### src/rtl/mau_pkg.sv
// rtl/mau_pkg.sv - shared opcodes, access sizes, FSM states and bus encodings for mem_access_unit
package mau_pkg;

    localparam logic [3:0] OP_LDR = 4'b1101;
    localparam logic [3:0] OP_STR = 4'b1110;

    localparam logic [1:0] SZ_BYTE = 2'b00;
    localparam logic [1:0] SZ_HALF = 2'b01;
    localparam logic [1:0] SZ_WORD = 2'b10;
    localparam logic [1:0] SZ_RSVD = 2'b11;

    localparam logic [1:0] ST_IDLE     = 2'd0;
    localparam logic [1:0] ST_ACCESS   = 2'd1;
    localparam logic [1:0] ST_COMPLETE = 2'd2;

    localparam logic RW_READ  = 1'b1;
    localparam logic RW_WRITE = 1'b0;

    // Legal means a defined size whose natural alignment the address satisfies.
    function automatic logic access_legal(input logic [1:0] sz, input logic [1:0] a);
        case (sz)
            SZ_BYTE: access_legal = 1'b1;
            SZ_HALF: access_legal = (a[0] == 1'b0);
            SZ_WORD: access_legal = (a == 2'b00);
            default: access_legal = 1'b0;
        endcase
    endfunction

endpackage

### src/rtl/mem_access_unit_load_align.sv
// rtl/mem_access_unit_load_align.sv - selects the load lane and sign/zero extends it
module load_align
    import mau_pkg::*;
(
    input  logic [31:0] rdata,
    input  logic [1:0]  a,
    input  logic [1:0]  size,
    input  logic        ld_unsigned,
    output logic [31:0] value
);

    logic [31:0] shifted;

    always_comb begin
        shifted = rdata >> {a, 3'b000};
        case (size)
            SZ_BYTE: value = {{24{~ld_unsigned & shifted[7]}}, shifted[7:0]};
            SZ_HALF: value = {{16{~ld_unsigned & shifted[15]}}, shifted[15:0]};
            default: value = rdata;
        endcase
    end

endmodule

### src/rtl/mem_access_unit.sv
// rtl/mem_access_unit.sv - load/store unit: req/ack bus with wait states, byte enables and timeout
module mem_access_unit
    import mau_pkg::*;
#(
    parameter int ADDR_W  = 16,
    parameter int PC_W    = 8,
    parameter int TIMEOUT = 12
) (
    input  logic              clk,
    input  logic              rst,
    input  logic [PC_W-1:0]   pc,
    input  logic              start,
    input  logic [3:0]        op_code,
    input  logic [1:0]        size,
    input  logic              ld_unsigned,
    input  logic [31:0]       src1,
    input  logic [31:0]       src2,
    input  logic [31:0]       alu_result,
    input  logic [31:0]       mem_rdata,
    input  logic              mem_ack,
    output logic [ADDR_W-1:0] mem_addr,
    output logic [31:0]       mem_wdata,
    output logic [3:0]        mem_be,
    output logic              mem_rw,
    output logic              mem_req,
    output logic [31:0]       wb_data,
    output logic              busy,
    output logic              done,
    output logic              err
);

    logic [1:0]        state;
    logic [ADDR_W-1:0] addr_q;
    logic [1:0]        size_q;
    logic              uns_q;
    logic              is_ld_q;
    logic              err_q;
    logic [7:0]        cnt;
    logic [31:0]       ld_q;
    logic [31:0]       ld_value;

    logic mem_op;
    logic legal;

    assign mem_op = (op_code == OP_LDR) || (op_code == OP_STR);
    assign legal  = access_legal(size, src1[1:0]);

    load_align u_load_align (
        .rdata       (mem_rdata),
        .a           (addr_q[1:0]),
        .size        (size_q),
        .ld_unsigned (uns_q),
        .value       (ld_value)
    );

    always_ff @(posedge clk or posedge rst) begin
        if (rst) begin
            state     <= ST_IDLE;
            addr_q    <= '0;
            size_q    <= SZ_BYTE;
            uns_q     <= 1'b0;
            is_ld_q   <= 1'b0;
            err_q     <= 1'b0;
            cnt       <= '0;
            ld_q      <= '0;
            mem_be    <= '0;
            mem_wdata <= '0;
        end else begin
            case (state)
                ST_IDLE: begin
                    if (start && mem_op) begin
                        addr_q  <= src1[ADDR_W-1:0];
                        size_q  <= size;
                        uns_q   <= ld_unsigned;
                        is_ld_q <= (op_code == OP_LDR);
                        cnt     <= '0;
                        if (legal) begin
                            state <= ST_ACCESS;
                            case (size)
                                SZ_BYTE: mem_be <= 4'b0001 << src1[1:0];
                                SZ_HALF: mem_be <= 4'b0011 << src1[1:0];
                                default: mem_be <= 4'b1111;
                            endcase
                            // Loads leave the write data bus untouched.
                            if (op_code == OP_STR) begin
                                case (size)
                                    SZ_BYTE: mem_wdata <= {4{src2[7:0]}};
                                    SZ_HALF: mem_wdata <= {2{src2[15:0]}};
                                    default: mem_wdata <= src2;
                                endcase
                            end
                        end else begin
                            state <= ST_COMPLETE;
                            err_q <= 1'b1;
                            ld_q  <= '0;
                        end
                    end
                end
                ST_ACCESS: begin
                    // An ack on the last allowed cycle still completes cleanly.
                    if (mem_ack) begin
                        state <= ST_COMPLETE;
                        if (is_ld_q) ld_q <= ld_value;
                    end else if (cnt == 8'(TIMEOUT - 1)) begin
                        state <= ST_COMPLETE;
                        err_q <= 1'b1;
                        ld_q  <= '0;
                    end else begin
                        cnt <= cnt + 8'd1;
                    end
                end
                ST_COMPLETE: begin
                    state <= ST_IDLE;
                    cnt   <= '0;
                    err_q <= 1'b0;
                end
                default: state <= ST_IDLE;
            endcase
        end
    end

    assign mem_req  = (state == ST_ACCESS);
    assign mem_rw   = (state == ST_ACCESS) ? (is_ld_q ? RW_READ : RW_WRITE) : RW_READ;
    assign mem_addr = (state == ST_IDLE) ? ADDR_W'(pc) : addr_q;
    assign busy     = (state != ST_IDLE);
    assign done     = (state == ST_COMPLETE);
    assign err      = done & err_q;
    assign wb_data  = (state == ST_COMPLETE && is_ld_q) ? ld_q : alu_result;

endmodule
### config.mk
export PLATFORM = ihp-sg13g2
export DESIGN_NAME = mem_access_unit
export DESIGN_NICKNAME = d
export VERILOG_FILES = /design/src/rtl/mau_pkg.sv /design/src/rtl/mem_access_unit_load_align.sv /design/src/rtl/mem_access_unit.sv
export SDC_FILE = /design/constraint.sdc
export NUM_CORES = 1
export LEC_CHECK = 0
export CORE_ASPECT_RATIO = 1.1
export CORE_UTILIZATION = 30
export DETAILED_ROUTE_END_ITERATION = 7
export DONT_BUFFER_PORTS = 1
export HOLD_SLACK_MARGIN = 0.15
export PLACE_DENSITY = 0.48
export SLEW_MARGIN = 10
export SYNTH_ARGS = -nofsm -noshare
export SYNTH_HDL_FRONTEND = slang
export SYNTH_SLANG_ARGS = --single-unit
### constraint.sdc
create_clock -name clk -period 2 [get_ports clk]
set_input_delay 0.1 -clock clk [delete_from_list [all_inputs] [get_ports clk]]
set_output_delay 0.1 -clock clk [all_outputs]
set_load 0.01 [all_outputs]
==> out/qor.txt, run 1 <==
RSZ-0062 raised after global routing -> no
die area -> 48700 um^2
reg-to-reg setup timing slack -> 0.27 ns
Well Taps -> 0
dpl cells -> 662
Crit Path Category -> primary input to flop
Tcrit/Tclk final -> 91.0%
drc violations -> 0
Crit Path Max Fanout -> 8
maximum buffer depth of the clock tree -> 2
final wirelength -> 27.8 mm
Cell variety after synth -> 31
Yosys top cell by area -> dfrbpq_1
port bufs -> 0
vias -> 4988
most common cell after layout, fill and taps aside -> dlygate4sd3_1
Worst-path clk slew -> 0.03 ns
H-tree Lvls -> 4
share of cells above drive strength 1 -> 3.45%
minimum setup slack after placement -> 0.454 ns
drt first pass iters -> 5
antenna-violating nets left -> 0
Metal3 wire length -> 12.7 mm
max-cap violations -> 0
Cells after Synth -> 646
clk_skew -> 0.00525 ns
Total Routing Usage GR -> 7.46%
setup_tns -> 0 ns
Worst-Margin Slew -> 0.503 ns
1st-iter DRT viols -> 272
TritonCTS Buffers -> 17
Pwr Density -> 445 nW/um^2
Ys Warns -> 1
Hold Crit Class -> primary input to flop
top-area cell type share of the netlist area -> 46.9%
CTS tree -> built
syn_nets -> 793
Final GP Congestion -> 0.566
Layout Nets -> 947
CP arrival -> 2.00 ns
Main synth FF type -> dfrbpq_1
first-pass GRT wire length -> 39.8 mm
Slew headroom -> 79.9%
outcome -> complete, but fails checks
Rows -> 51
synthesized flop and latch total -> 99
Mean Syn Cell Area -> 16.0 um^2
Synth area leaders -> dfrbpq_1, mux2_1, o21ai_1
WL/cell -> 34.3 um
Core Util, Final -> 37.8%
vias in the first global route -> 4989
setup violators final -> 0
VDD IR max -> 5480 uV
final hold vios -> 0
Post-DP Area -> 10200 um^2
Metal4 wire length -> 643 um
violated checks -> fanout limit
setup ws final -> 0.179 ns
min Tclk post-route -> 1.82 ns
Req. time, crit path -> 2.18 ns
I/O Pins -> 236
largest net degree at the start of global routing -> 34
CTS Root Cell -> buf_8
Slew Viols, Final -> 0
Ant. Diodes -> 0
hold slack -> 0.162 ns
Power Total -> 5.73 mW
Syn Std Cell Area -> 10300 um^2
max-fanout violation count -> 1
core area -> 34100 um^2
Initial Utilization -> 30.4%
GRT overflow -> 0
register area share after synthesis -> 46.9%
initial antenna violation count -> 0
Finished Cell Area -> 12900 um^2
leakage power -> 1410 nW
crit path launch type -> primary input
chip height -> 230 um
via density per instance -> 6.15
Non-Filler Instances -> 811
DIE WIDTH -> 212 um
most frequent cells in the layout -> dlygate4sd3_1, dfrbpq_1, o21ai_1
clock latency on the worst-skew pair -> 0.30 ns
crit end category -> flop
WL Metal2 -> 14.5 mm
area grow syn2layout -> 24.7%
Fillers -> 2141
max frequency -> 549 MHz
clock sink total -> 99
final HPWL from detailed placement -> 21.2 mm
-- flip-flops by register name, summed over array words and instances (netlist names) --
register   cells
uns_q          1
cnt            8
ld_q          32
addr_q        16
is_ld_q        1
size_q         2
mem_be         4
mem_wdata     32
err_q          1
state          2
-- path summary, 6_finish.rpt --
path                          start      endpoint  cells after the start
setup / recovery            src1[1]  mem_wdata[5]                      9
hold / removal              size[0]     mem_be[1]                      4
setup reg to reg           state[1]      ld_q[16]                      8
hold reg to reg            ld_q[22]      ld_q[22]                      2
max in group asynchronous       rst      ld_q[14]                      5
min in group asynchronous       rst      ld_q[23]                      2
-- layer usage --
metal / global-route usage, % / vias to the layer above / share of wire, %
Metal4: 0.0922 / 2 / 2.3
Metal1: - / 2578 / -
Metal3: 11.8 / 111 / 46
Metal5: 0 / - / 0.057
Metal2: 18.7 / 2297 / 52
-- area by class of cell --
class	instances	area, um^2	area share (%)
Clock buffer	17	749	5.81
Inverter	52	287	2.22
Sequential cell	99	4850	37.6
Multi-Input combinational cell	448	4590	35.6
Timing Repair Buffer	182	2340	18.2
Clock inverter	13	70.8	0.549
-- Yosys cell counts (9+ instances only) --
| cell | count |
|---|---|
| a21o_1 | 10 |
| a21oi_1 | 66 |
| a22oi_1 | 12 |
| and2_1 | 12 |
| buf_1 | 25 |
| buf_8 | 9 |
| dfrbpq_1 | 99 |
| inv_1 | 51 |
| mux2_1 | 58 |
| nand2_1 | 71 |
| nand2b_1 | 25 |
| nor2_1 | 41 |
| nor2b_1 | 14 |
| nor3_1 | 11 |
| o21ai_1 | 94 |
-- kinds of logic after synthesis --
family	after synthesis	share of synthesized area, %
compound gates	184	16.8
xor+xnor	9	1.26
buf+inv	99	8.67
flops	99	46.9
mux	59	10.5
simple gates	196	15.8
-- power breakdown --
group | internal, mW | switching [mW] | total (mW)
Clock | 1.22 | 0.625 | 1.84
Combinational | 0.398 | 0.426 | 0.824
Sequential | 2.96 | 0.0995 | 3.06
-- what timing repair did --
action / in CTS / in global routing
setup buffers: 0 / 1
hold buffers: 110 / 0
endpoints found under the setup margin: 0 / 12
gates resized for setup: 0 / 0
hold endpoints to repair: 102 / 0
-- critical path: stages --
cell and delay [ns]:
dlygate4sd3_1 0.45, nor3_1 0.17, dlygate4sd3_1 0.42, or2_1 0.11, nand4_1 0.13, buf_4 0.12
buf_1 0.12, buf_1 0.19, mux2_1 0.18
(Power assumes the default switching activity.)
==> inputs of run 2 (changes only) <==
--- a/config.mk
+++ b/config.mk
@@ -7,10 +7,12 @@
 export LEC_CHECK = 0
 export CORE_ASPECT_RATIO = 1.1
 export CORE_UTILIZATION = 30
+export CTS_CLUSTER_SIZE = 8
 export DETAILED_ROUTE_END_ITERATION = 7
 export DONT_BUFFER_PORTS = 1
 export HOLD_SLACK_MARGIN = 0.15
 export PLACE_DENSITY = 0.48
+export RECOVER_POWER = 50
 export SLEW_MARGIN = 10
 export SYNTH_ARGS = -nofsm -noshare
 export SYNTH_HDL_FRONTEND = slang
==> out/qor.txt, run 2 (same netlist as run 1, synthesis figures left out) <==
I/O Pins -> 236 (unchanged)
Pwr Density -> 445 nW/um^2 (about the same)
min Tclk post-route -> 1.82 ns (-0.00000900 ns)
DIE WIDTH -> 212 um (unchanged)
initial antenna violation count -> 0 (unchanged)
drc violations -> 0 (unchanged)
1st-iter DRT viols -> 271 (-0.37%)
setup violators final -> 0 (unchanged)
Finished Cell Area -> 12900 um^2 (about the same)
NetSw -> 1.15 mW (about the same)
violated checks -> fanout limit
setup_tns -> 0 ns (unchanged)
final HPWL from detailed placement -> 21.2 mm (unchanged)
WL/cell -> 34.3 um (about the same)
via density per instance -> 6.15 (unchanged)
setup ws final -> 0.179 ns (+0.00000900 ns)
Comb pwr share -> 14.4% (about the same)
VDD IR max -> 5480 uV (about the same)
Slew Viols, Final -> 0 (unchanged)
Well Taps -> 0 (unchanged)
clock sink total -> 99 (unchanged)
Slew headroom -> 79.9% (unchanged)
leakage power -> 1410 nW (about the same)
reg2reg start -> state[1]
crit end category -> flop
die area -> 48700 um^2 (unchanged)
clock latency on the worst-skew pair -> 0.30 ns (about the same)
TritonCTS Buffers -> 17 (unchanged)
Post-DP Area -> 10200 um^2 (unchanged)
clk_skew -> 0.00524 ns (-0.00000375 ns)
minimum setup slack after placement -> 0.454 ns (unchanged)
Final GP Congestion -> 0.566 (unchanged)
Clock power frac -> 32.2% (about the same)
antenna-violating nets left -> 0 (unchanged)
Fillers -> 2142 (+0.047%)
maximum buffer depth of the clock tree -> 2 (unchanged)
core area -> 34100 um^2 (unchanged)
port bufs -> 0 (unchanged)
max frequency -> 549 MHz (about the same)
Layout Nets -> 947 (unchanged)
share of cells above drive strength 1 -> 3.08% (-0.37 points)
final wirelength -> 27.8 mm (about the same)
Int Power -> 4.58 mW (about the same)
largest net degree at the start of global routing -> 34 (unchanged)
most frequent cells in the layout -> dlygate4sd3_1, dfrbpq_1, o21ai_1
Tcrit/Tclk final -> 91.0% (about the same)
vias in the first global route -> 4989 (unchanged)
Req. time, crit path -> 2.18 ns (about the same)
hold slack -> 0.162 ns (-0.0000100 ns)
CP peak stage delay -> 0.45 ns (about the same)
Worst-Margin Slew -> 0.503 ns (unchanged)
CP Cell Sequence -> dlygate4sd3_1 -> nor3_1 -> dlygate4sd3_1 -> or2_1 -> nand4_1 -> buf_4 -> buf_1 -> buf_1 -> mux2_1
delay-heaviest family, CP -> buffers and inverters
Switching Share -> 20.1% (about the same)
Crit Path Max Fanout -> 8 (unchanged)
hold_sp -> size[0]
max-fanout violation count -> 1 (unchanged)
area grow syn2layout -> 24.6% (about the same)
max-cap violations -> 0 (unchanged)
critical path buffer and inverter count -> 5 (unchanged)
Hold Crit Class -> primary input to flop
CTS tree -> built
crit path launch type -> primary input
Power Total -> 5.73 mW (about the same)
vias -> 4988 (unchanged)
RSZ-0062 raised after global routing -> no
Register Area -> 4850 um^2 (unchanged)
first-pass GRT wire length -> 39.8 mm (unchanged)
Rows -> 51 (unchanged)
sequential fraction of design power -> 53.5% (about the same)
outcome -> complete, but fails checks
chip height -> 230 um (unchanged)
Ant. Diodes -> 0 (unchanged)
Worst-path clk slew -> 0.03 ns (about the same)
Multi-input gate area -> 4590 um^2 (unchanged)
most common cell after layout, fill and taps aside -> dlygate4sd3_1
Crit. Startpoint -> src1[1]
final hold vios -> 0 (unchanged)
H-tree Lvls -> 4 (unchanged)
Top Registers -> ld_q x32, mem_wdata x32, addr_q x16
Crit Path Category -> primary input to flop
CTS Root Cell -> buf_8
Total Routing Usage GR -> 7.46% (unchanged)
CP arrival -> 2.00 ns (about the same)
Slowest-stage cell, CP -> dlygate4sd3_1
Initial Utilization -> 30.4% (unchanged)
GRT overflow -> 0 (unchanged)
drt first pass iters -> 5 (unchanged)
-- run 2: what timing repair did --
action                                 in CTS  in global routing
setup endpoints to repair                   0                 12
hold buffers                              110                  0
setup buffers                               0                  1
endpoints found under the hold margin     102                  0
gates resized for setup                     0                  0
-- run 2: worst min-delay path, stage by stage --
cell and delay (ns):
nor3_1 0.04, and2_1 0.12, o21ai_1 0.11, nand2_1 0.05
-- run 2: final cells by class --
cell class,count,share of cell area (%)
inverters,52,2.20
multi-input cells,448,35.6
clock inverters,13,0.549
flip-flops and latches,99,37.6
clock buffers,17,5.82
repair buffers,182,18.2
-- run 2: layer usage --
layer   GRT usage, %  vias up  wire [um]
Metal1             -     2578          -
Metal3          11.8      113      12700
Metal2          18.7     2295      14500
Metal4        0.0922        2        659
Metal5             0        -         16
-- run 2: per-stage QoR --
step,util [%],cells
after detailed placement,29.9,662
after global routing,37.8,811
after CTS,37.6,802
after global placement,29.9,662
after floorplan,-,646
final,37.8,811
-- run 2: power by group through the flow --
stage               Combinational (mW)  Sequential, mW  Clock, mW
floorplan                        0.563            3.05          0
global placement                 0.651            3.09          0
detailed placement               0.659            3.09          0
CTS                              0.819            3.06       1.89
global route                     0.904            3.08       1.95
finish                           0.823            3.06       1.84
-- run 2: final timing paths --
check | end | slack (ns) | depth (start not counted)
setup / recovery | mem_wdata[5] | 0.18 | 9
hold / removal | mem_be[1] | 0.16 | 4
setup reg to reg | ld_q[16] | 0.21 | 8
hold reg to reg | ld_q[22] | 0.31 | 2
max in group asynchronous | ld_q[14] | 0.78 | 5
min in group asynchronous | ld_q[23] | 0.48 | 2
==> inputs of run 3 (changes only) <==
--- a/config.mk
+++ b/config.mk
@@ -11,7 +11,7 @@
 export DETAILED_ROUTE_END_ITERATION = 7
 export DONT_BUFFER_PORTS = 1
 export HOLD_SLACK_MARGIN = 0.15
-export PLACE_DENSITY = 0.48
+export PLACE_DENSITY = 0.46
 export RECOVER_POWER = 50
 export SLEW_MARGIN = 10
 export SYNTH_ARGS = -nofsm -noshare
==> constraint.sdc (replaced) <==
create_clock -name clk -period 1.8 [get_ports clk]
set_input_delay 0.09 -clock clk [delete_from_list [all_inputs] [get_ports clk]]
set_output_delay 0.09 -clock clk [all_outputs]
set_load 0.01 [all_outputs]
==> out/qor.txt, run 3 (same netlist as run 1, synthesis figures left out) <==
outcome -> complete, but fails checks
violated checks -> fanout limit, setup timing
Crit Path Max Fanout -> 5 (-3)
Pwr Density -> 491 nW/um^2 (+10%)
Worst-path clk slew -> 0.03 ns (about the same)
Top Registers -> ld_q x32, mem_wdata x32, addr_q x16
H-tree Lvls -> 4 (unchanged)
most common cell after layout, fill and taps aside -> dlygate4sd3_1
final wirelength -> 28.3 mm (+1.5%)
clk_skew -> 0.00581 ns (+0.000565 ns)
max frequency -> 550 MHz
Tcrit/Tclk final -> 101%
share of cells above drive strength 1 -> 3.67% (+0.59 points)
VDD IR max -> 8280 uV (+51%)
Layout Nets -> 953 (+0.63%)
most frequent cells in the layout -> dlygate4sd3_1, dfrbpq_1, o21ai_1
Non-Filler Instances -> 817 (+0.74%)
setup violators final -> 1 (+1)
drt first pass iters -> 4 (-1)
via density per instance -> 6.31 (+2.5%)
CTS tree -> built
hold_sp -> src1[0]
chip height -> 230 um (unchanged)
clock latency on the worst-skew pair -> 0.30 ns (about the same)
largest net degree at the start of global routing -> 34 (unchanged)
drc violations -> 0 (unchanged)
Req. time, crit path -> 1.98 ns (-0.20 ns)
vias in the first global route -> 5054 (+1.3%)
reg2reg start -> state[0]
core area -> 34100 um^2 (unchanged)
port bufs -> 0 (unchanged)
Total Routing Usage GR -> 7.61% (+0.15 points)
hold path depth -> 4 (unchanged)
area grow syn2layout -> 25.4%
min Tclk post-route -> 1.82 ns
R2R depth -> 7 (-1)
max-cap violations -> 0 (unchanged)
Slew headroom -> 80.6% (+0.62 points)
I/O Pins -> 236 (unchanged)
vias -> 5152 (+3.3%)
WL/cell -> 34.6 um (+0.72%)
clock sink total -> 99 (unchanged)
Hold Crit Class -> primary input to flop
setup ws final -> -0.0165 ns (-0.196 ns)
Crit Path Category -> primary input to flop
DIE WIDTH -> 212 um (unchanged)
leakage power -> 1400 nW (-0.68%)
reg-to-reg setup timing slack -> 0.08 ns (-0.13 ns)
Fillers -> 2175 (+1.5%)
dpl cells -> 664 (+0.30%)
Ant. Diodes -> 0 (unchanged)
TritonCTS Buffers -> 17 (unchanged)
die area -> 48700 um^2 (unchanged)
crit path launch type -> primary input
initial antenna violation count -> 0 (unchanged)
RSZ-0062 raised after global routing -> yes
final HPWL from detailed placement -> 21.6 mm (+2.1%)
Worst-Margin Slew -> 0.488 ns (-0.0156 ns)
max-fanout violation count -> 1 (unchanged)
hold slack -> 0.165 ns (+0.00239 ns)
1st-iter DRT viols -> 293 (+8.1%)
first-pass GRT wire length -> 40.6 mm (+1.9%)
Slew Viols, Final -> 0 (unchanged)
FF-to-FF End -> mem_be[2]
Hold Path End -> state[0]
Rows -> 51 (unchanged)
Initial Utilization -> 30.4% (unchanged)
Well Taps -> 0 (unchanged)
final hold vios -> 0 (unchanged)
antenna-violating nets left -> 0 (unchanged)
GRT overflow -> 0 (unchanged)
CP arrival -> 1.99 ns (about the same)
CTS Root Cell -> buf_8
maximum buffer depth of the clock tree -> 2 (unchanged)
Final GP Congestion -> 0.570 (+0.58%)
crit end category -> flop
[run 3: worst max-delay path by stage]
stage | end | startpoint | cells past startpoint
2_1_floorplan | addr_q[0] | rst | 1
3_3_place_gp | ld_q[27] | cnt[0] | 6
3_5_place_dp | ld_q[22] | state[1] | 7
4_1_cts | mem_be[2] | op_code[0] | 8
5_1_grt | mem_be[2] | op_code[0] | 8
6_report | mem_be[2] | op_code[0] | 8
[run 3: layout make-up]
class	count	area, um^2	area share (%)
Inverter	52	285	2.20
Timing Repair Buffer	188	2420	18.6
Sequential cell	99	4850	37.4
Multi-Input combinational cell	448	4590	35.4
Clock buffer	17	749	5.78
Clock inverter	13	70.8	0.546
[run 3: critical path, stage by stage]
cell and delay [ns]:
dlygate4sd3_1 0.40, xor2_1 0.20, and4_1 0.27, and2_1 0.17
o21ai_1 0.07, dlygate4sd3_1 0.39, nand2_1 0.05, dlygate4sd3_1 0.37
[run 3: power by group]
part           switching [mW]  internal [mW]
registers               0.115           3.29
clock network           0.683           1.35
logic                   0.472          0.449
[run 3: routing by layer]
| metal | track usage [%] | up-vias | wire [um] |
|---|---|---|---|
| Metal4 | 0 | 0 | 758 |
| Metal3 | 11.9 | 137 | 12700 |
| Metal5 | 0 | - | 0 |
| Metal1 | - | 2589 | - |
| Metal2 | 19.4 | 2426 | 14800 |
[run 3: through the flow]
step                instance area, um^2  worst slack (ns)  power, mW  utilization [%]  setup TNS (ns)
CTS                               12900            0.0155       6.41             37.8               0
global route                      13000           -0.0521       6.59             38.1         -0.0521
detailed placement                10200             0.334       4.17             30.1               0
global placement                  10200             0.344       4.16             30.1               0
finish                            13000           -0.0165       6.36             38.1         -0.0165
floorplan                         10300             0.637       4.01                -               0
[run 3: repair_timing]
action / 4_1_cts / 5_1_grt
setup buffers: 0 / 2
gates resized for setup: 0 / 2
setup endpoints to repair: 0 / 25
hold endpoints to repair: 100 / 0
hold buffers: 112 / 0
